**config.mk**
```make
export PLATFORM = ihp-sg13g2
export DESIGN_NAME = gpu_fill_sched
export DESIGN_NICKNAME = d
export VERILOG_FILES = /design/src/rtl/gpu_fill_sched.sv
export SDC_FILE = /design/constraint.sdc
export NUM_CORES = 1
export LEC_CHECK = 0
export BUFFER_PORTS_ARGS = -buffer_cell sg13g2_buf_2
export CAP_MARGIN = 40
export CORE_ASPECT_RATIO = 1.1
export CORE_MARGIN = 22
export CORE_UTILIZATION = 39
export CTS_CLUSTER_SIZE = 8
export DETAILED_ROUTE_END_ITERATION = 10
export GPL_TIMING_DRIVEN = 0
export PLACE_DENSITY = 0.59
export SETUP_SLACK_MARGIN = 0.02
export SLEW_MARGIN = 5
export SYNTH_ARGS = -nofsm -noshare
export SYNTH_HDL_FRONTEND = slang
export SYNTH_SLANG_ARGS = --single-unit
```
**constraint.sdc**
```tcl
create_clock -name clk -period 2.1 [get_ports clk]
set_clock_uncertainty 0.1 [all_clocks]
set_input_delay 0.21 -clock clk [delete_from_list [all_inputs] [get_ports clk]]
set_output_delay 0.21 -clock clk [all_outputs]
set_load 0.01 [all_outputs]
```
**src/rtl/gpu_fill_sched.sv**
```systemverilog
// Rectangle fill command scheduler: queues fill commands, normalizes and clips
// them to the screen, and launches the fill engine one command at a time.
module gpu_fill_sched #(
    parameter int WIDTH_BITS  = 10,
    parameter int HEIGHT_BITS = 9,
    parameter int SCREEN_W    = 640,
    parameter int SCREEN_H    = 480,
    parameter int COLOR_BITS  = 24,
    parameter int DEPTH       = 4,
    parameter int TIMEOUT     = 1048576
) (
    input  logic                   clk,
    input  logic                   rst,
    input  logic                   cmd_valid_i,
    output logic                   cmd_ready_o,
    input  logic [WIDTH_BITS-1:0]  cmd_x1_i,
    input  logic [WIDTH_BITS-1:0]  cmd_x2_i,
    input  logic [HEIGHT_BITS-1:0] cmd_y1_i,
    input  logic [HEIGHT_BITS-1:0] cmd_y2_i,
    input  logic [COLOR_BITS-1:0]  cmd_color_i,
    output logic                   fr_start_o,
    output logic [WIDTH_BITS-1:0]  fr_x1_o,
    output logic [WIDTH_BITS-1:0]  fr_x2_o,
    output logic [HEIGHT_BITS-1:0] fr_y1_o,
    output logic [HEIGHT_BITS-1:0] fr_y2_o,
    input  logic                   fr_done_i,
    output logic [COLOR_BITS-1:0]  color_o,
    output logic                   cmd_done_o,
    output logic [7:0]             skip_cnt_o,
    output logic                   err_o,
    output logic                   idle_o
);

    localparam int PW  = (DEPTH > 1) ? $clog2(DEPTH) : 1;
    localparam int CW  = PW + 1;
    localparam int EW  = 2 * WIDTH_BITS + 2 * HEIGHT_BITS + COLOR_BITS;
    localparam int WDW = $clog2(TIMEOUT + 1);

    localparam logic [WIDTH_BITS:0]      LP_SCREEN_W = (WIDTH_BITS + 1)'(SCREEN_W);
    localparam logic [HEIGHT_BITS:0]     LP_SCREEN_H = (HEIGHT_BITS + 1)'(SCREEN_H);
    localparam logic [WIDTH_BITS-1:0]    LP_X_LAST   = WIDTH_BITS'(SCREEN_W - 1);
    localparam logic [HEIGHT_BITS-1:0]   LP_Y_LAST   = HEIGHT_BITS'(SCREEN_H - 1);
    localparam logic [WDW-1:0]           LP_WD_LAST  = WDW'(TIMEOUT - 1);
    localparam logic [CW-1:0]            LP_DEPTH    = CW'(DEPTH);

    localparam int OFF_Y2 = COLOR_BITS;
    localparam int OFF_X2 = OFF_Y2 + HEIGHT_BITS;
    localparam int OFF_Y1 = OFF_X2 + WIDTH_BITS;
    localparam int OFF_X1 = OFF_Y1 + HEIGHT_BITS;

    typedef enum logic [1:0] {
        S_IDLE   = 2'd0,
        S_LAUNCH = 2'd1,
        S_WAIT   = 2'd2
    } state_t;

    state_t                 r_state;
    state_t                 w_state_next;
    logic                   w_timeout;

    logic [EW-1:0]          r_mem [DEPTH];
    logic [PW-1:0]          r_wr_ptr;
    logic [PW-1:0]          r_rd_ptr;
    logic [CW-1:0]          r_count;
    logic [CW-1:0]          w_count_next;
    logic                   w_full;
    logic                   w_empty;
    logic                   w_push;
    logic                   w_pop;

    logic [EW-1:0]          w_head;
    logic [WIDTH_BITS-1:0]  w_hx1, w_hx2, w_xmin, w_xmax, w_xmax_clip;
    logic [HEIGHT_BITS-1:0] w_hy1, w_hy2, w_ymin, w_ymax, w_ymax_clip;
    logic [COLOR_BITS-1:0]  w_hcolor;
    logic                   w_skip;

    logic [WDW-1:0]         r_wd;
    logic                   r_fr_start;
    logic [WIDTH_BITS-1:0]  r_fr_x1, r_fr_x2;
    logic [HEIGHT_BITS-1:0] r_fr_y1, r_fr_y2;
    logic [COLOR_BITS-1:0]  r_color;
    logic                   r_cmd_done;
    logic [7:0]             r_skip_cnt;
    logic                   r_err;
    logic                   r_idle;

    // Ready is held low during reset so no command slips in while the queue is flushed.
    assign w_full      = (r_count == LP_DEPTH);
    assign w_empty     = (r_count == '0);
    assign cmd_ready_o = !w_full && !rst;
    assign w_push      = cmd_valid_i && cmd_ready_o;
    assign w_pop       = (r_state == S_IDLE) && !w_empty;

    always_ff @(posedge clk) begin
        if (w_push) begin
            r_mem[r_wr_ptr] <= {cmd_x1_i, cmd_y1_i, cmd_x2_i, cmd_y2_i, cmd_color_i};
        end
    end

    // Head is read combinationally so IDLE can decide and pop in the same cycle.
    assign w_head   = r_mem[r_rd_ptr];
    assign w_hx1    = w_head[OFF_X1 +: WIDTH_BITS];
    assign w_hy1    = w_head[OFF_Y1 +: HEIGHT_BITS];
    assign w_hx2    = w_head[OFF_X2 +: WIDTH_BITS];
    assign w_hy2    = w_head[OFF_Y2 +: HEIGHT_BITS];
    assign w_hcolor = w_head[COLOR_BITS-1:0];

    assign w_xmin      = (w_hx1 < w_hx2) ? w_hx1 : w_hx2;
    assign w_xmax      = (w_hx1 < w_hx2) ? w_hx2 : w_hx1;
    assign w_ymin      = (w_hy1 < w_hy2) ? w_hy1 : w_hy2;
    assign w_ymax      = (w_hy1 < w_hy2) ? w_hy2 : w_hy1;
    assign w_xmax_clip = (w_xmax > LP_X_LAST) ? LP_X_LAST : w_xmax;
    assign w_ymax_clip = (w_ymax > LP_Y_LAST) ? LP_Y_LAST : w_ymax;
    assign w_skip      = ({1'b0, w_xmin} >= LP_SCREEN_W) || ({1'b0, w_ymin} >= LP_SCREEN_H);

    always_comb begin
        w_count_next = r_count;
        case ({w_push, w_pop})
            2'b10:   w_count_next = r_count + 1'b1;
            2'b01:   w_count_next = r_count - 1'b1;
            default: w_count_next = r_count;
        endcase
    end

    always_comb begin
        w_state_next = r_state;
        w_timeout    = 1'b0;
        case (r_state)
            S_IDLE: begin
                if (!w_empty && !w_skip) begin
                    w_state_next = S_LAUNCH;
                end
            end
            S_LAUNCH: w_state_next = S_WAIT;
            S_WAIT: begin
                if (fr_done_i) begin
                    w_state_next = S_IDLE;
                end else if (r_wd == LP_WD_LAST) begin
                    w_state_next = S_IDLE;
                    w_timeout    = 1'b1;
                end
            end
            default: w_state_next = S_IDLE;
        endcase
    end

    always_ff @(posedge clk) begin
        if (rst) begin
            r_state    <= S_IDLE;
            r_wr_ptr   <= '0;
            r_rd_ptr   <= '0;
            r_count    <= '0;
            r_wd       <= '0;
            r_fr_start <= 1'b0;
            r_fr_x1    <= '0;
            r_fr_x2    <= '0;
            r_fr_y1    <= '0;
            r_fr_y2    <= '0;
            r_color    <= '0;
            r_cmd_done <= 1'b0;
            r_skip_cnt <= '0;
            r_err      <= 1'b0;
            r_idle     <= 1'b1;
        end else begin
            r_state    <= w_state_next;
            r_count    <= w_count_next;
            r_idle     <= (w_state_next == S_IDLE) && (w_count_next == '0);
            r_fr_start <= (r_state == S_LAUNCH);
            r_cmd_done <= (r_state == S_WAIT) && fr_done_i;
            if (w_push) begin
                r_wr_ptr <= r_wr_ptr + 1'b1;
            end
            if (w_pop) begin
                r_rd_ptr <= r_rd_ptr + 1'b1;
                if (w_skip) begin
                    if (r_skip_cnt != 8'hFF) begin
                        r_skip_cnt <= r_skip_cnt + 8'd1;
                    end
                end else begin
                    r_fr_x1 <= w_xmin;
                    r_fr_x2 <= w_xmax_clip;
                    r_fr_y1 <= w_ymin;
                    r_fr_y2 <= w_ymax_clip;
                    r_color <= w_hcolor;
                end
            end
            if (r_state == S_LAUNCH) begin
                r_wd <= '0;
            end else if (r_state == S_WAIT) begin
                r_wd <= r_wd + 1'b1;
            end
            if (w_timeout) begin
                r_err <= 1'b1;
            end
        end
    end

    assign fr_start_o = r_fr_start;
    assign fr_x1_o    = r_fr_x1;
    assign fr_x2_o    = r_fr_x2;
    assign fr_y1_o    = r_fr_y1;
    assign fr_y2_o    = r_fr_y2;
    assign color_o    = r_color;
    assign cmd_done_o = r_cmd_done;
    assign skip_cnt_o = r_skip_cnt;
    assign err_o      = r_err;
    assign idle_o     = r_idle;

endmodule

```
==> metrics.cfg <==
[run_status]
status=finished, violations left
violations=negative setup slack

[cells_and_area]
stdcell_count=1982
final_common_cell=tiehi
final_nets=2046
antennaDiodeCount=0
area_growth_pct=31.9
drive_above_1_share_pct=18.7
layout_common_cells=tiehi (354), dfrbpq_1 (352), mux2_1 (285)

[timing]
rsz0062_at_grt=yes
finalHoldViolCount=0
slew_headroom_pct=82.0
tns_ns=-5.37
period_minus_slack_ns=2.25
fin_ws_ns=-0.150
clock.fmax_mhz=444
setup_viol=68
finalCritPeriodShare_pct=107
drv_fanout=0
tightest_slew_ns=0.451
drv_slew=0
whs_ns=0.0457

[global_routing]
grt_usage_pct=7.77
grt_max_degree=9
antenna_found_initial=0
grt_pass1_vias=11942
grt_pass1_wl_um=90500
grt.overflow.total=0

[power]
p_int_w=0.0203
sw_frac_of_total_pct=23.4
power_frac_clock_pct=22.9
power_frac_seq_pct=43.9
leakage_nw=2580
comb_power_share_pct=33.2
irDropWorstVdd_mv=8.24
cellPowerDensity_mw_per_mm2=671
switching_power_w=0.00619

[clock_tree]
clockBufferDepth=3
clock_latency_ns=0.28
path_clk_slew_ns=0.03
cts_made_buffers=54
cts-root-buf=buf_16
clock_sinks=354
cts_tree=done
cts-htree-levels=3

[synthesis]
ys_seq_elements=354
syn_area_mm2=0.0299
synth_area_leaders=dfrbpq_1 (58%), mux2_1 (17%), mux4_1 (7.9%)
yosysSeqAreaShare_pct=58.0
yosys.area.top_type=dfrbpq_1
syn_avg_cell_area_um2=23.8
synthCells=1256
yosysUniqueCellTypes=35
synth_warnings=1
synth_top_area_share_pct=58.0

[die]
start_util_pct=39.5
tap_cells=0
die_h_um=334
io_pins=141
dieArea_mm2=0.103
std_cell_rows=76
die_w_um=308
fp.coreArea_mm2=0.0757

[detailed_routing]
drt-wirelength-per-cell_um=31.2
vias=11087
totalWireLength_um=61900
drt-initial-drc-count=433
detail_route.vias_per_cell=5.59
first_pass_iters=4
drc_errors=0
ant_nets=0

[setup_path]
path_buf_inv=7
crit_family=compound AO/OA/AOI/OAI gates
cpMostUsedCell=buf_16
end_kind=flop
cp_max_fo=8
worst_path_largest_cell_delay_ns=0.24
worst_setup_path_start_kind=flop
path_cells=buf_16, buf_16, buf_16, mux4_1, a22oi_1, a221oi_1, or3_1, buf_8, buf_1, a21oi_2, a221oi_1, buf_4, buf_2, nand3b_1, a21oi_1
worstPathRequired_ns=2.14
critPathKind=flop to flop
cp_data_arrival_time_ns=2.29
slowest_stage=mux4_1

[job]
drv_cap=0

[place]
dp_slack_ns=-1.45
portBuffers=139
hpwl_um=46500
dpl.cell_count=1812
gp_congestion=0.503

[min_path]
hp-class=input port to flop

-- final timing paths --
kind                        from       endpoint  slack, ns  cells after the start
setup / recovery            flop  skip_cnt_o[6]      -0.15                     15
setup reg to reg            flop  skip_cnt_o[6]      -0.15                     15
hold reg to reg            err_o          err_o       0.18                      2
hold / removal    cmd_color_i[2]    r_mem[0][2]       0.05                      2
-- power groups by stage --
stage,combinational [W],clock (W),sequential [W]
2_1_floorplan,0.00426,0,0.0116
3_3_place_gp,0.00582,0,0.0117
3_5_place_dp,0.00612,0,0.0117
4_1_cts,0.00805,0.00614,0.0116
5_1_grt,0.00943,0.00640,0.0117
6_report,0.00878,0.00607,0.0116
-- worst reg2reg max path, stage delays in order (launching register included) --
cell	delay (ns)
dfrbpq_2	0.19
buf_16	0.08
buf_16	0.08
buf_16	0.08
mux4_1	0.24
a22oi_1	0.10
a221oi_1	0.20
or3_1	0.15
buf_8	0.08
buf_1	0.08
a21oi_2	0.07
a221oi_1	0.22
buf_4	0.17
buf_2	0.09
nand3b_1	0.09
a21oi_1	0.09
-- Yosys cell counts --
master    count
dfrbpq_1    354
mux2_1      285
nor2_1      102
nand2_1      78
mux4_1       62
buf_1        56
a21oi_1      55
o21ai_1      35
nor3_1       31
inv_1        29
nand2b_1     21
nand3_1      20
xor2_1       13
and2_1       12
nor2b_1      12
xnor2_1      12
buf_4        10
buf_2         9
a221oi_1      7
buf_8         7
nand4_1       7
or2_1         7
a22oi_1       5
nand3b_1      5
a21o_1        4
a21oi_2       4
and3_1        4
buf_16        2
or3_1         2
and3_2        1
and4_1        1
nand2b_2      1
nor4_1        1
or4_1         1
tiehi         1
-- through the flow --
step / power (W) / cell area (µm²) / utilization [%]
after global routing: 0.0276 / 39400 / 52.1
final: 0.0265 / 39400 / 52.1
after CTS: 0.0258 / 38700 / 51.2
after detailed placement: 0.0178 / 34200 / 45.2
after global placement: 0.0175 / 33700 / 44.5
after floorplan: 0.0159 / 32500 / -
-- state kept, by name, summed over array words and instances, names as in the netlist, 2 cells and up, named ones only --
name / count
skip_cnt_o: 8
fr_y1_o: 9
color_o: 24
fr_x2_o: 10
fr_x1_o: 10
r_mem: 248
r_wd: 21
r_rd_ptr: 2
r_state: 2
r_count: 3
fr_y2_o: 9
r_wr_ptr: 2
-- routing by layer --
layer	vias up	track usage [%]	wire, µm
Metal1	5907	-	-
Metal2	5034	18.8	33100
Metal3	146	12.6	27500
Metal4	0	0.252	1290
Metal5	-	0	0
-- final cells by class --
| type | count | area (µm²) |
|---|---|---|
| tie | 354 | 2570 |
| timing repair buffer | 318 | 3760 |
| buffer | 81 | 1200 |
| fill | 3982 | 36300 |
| multi-input combinational | 788 | 11800 |
| sequential | 354 | 17300 |
| clock buffer | 58 | 2630 |
| inverter | 29 | 172 |
-- cell families (layout without fill, tap and decap cells) --
family	after synthesis	in the layout	share of synthesized area [%]
other cells	1	354	0.0243
simple gates	306	306	8.44
buf+inv	113	486	3.50
mux	347	347	25.2
xor+xnor	25	25	1.21
flops	354	354	58.0
compound gates	110	110	3.62
-- repair_timing --
item                                   in CTS  in global routing
pin swaps                                  27                 32
endpoints found under the hold margin      35                  1
setup buffers                              60                 32
hold buffers                               23                  1
setup endpoints to repair                 264                253
resized for setup                         144                 74
(Power assumes the default switching activity.)
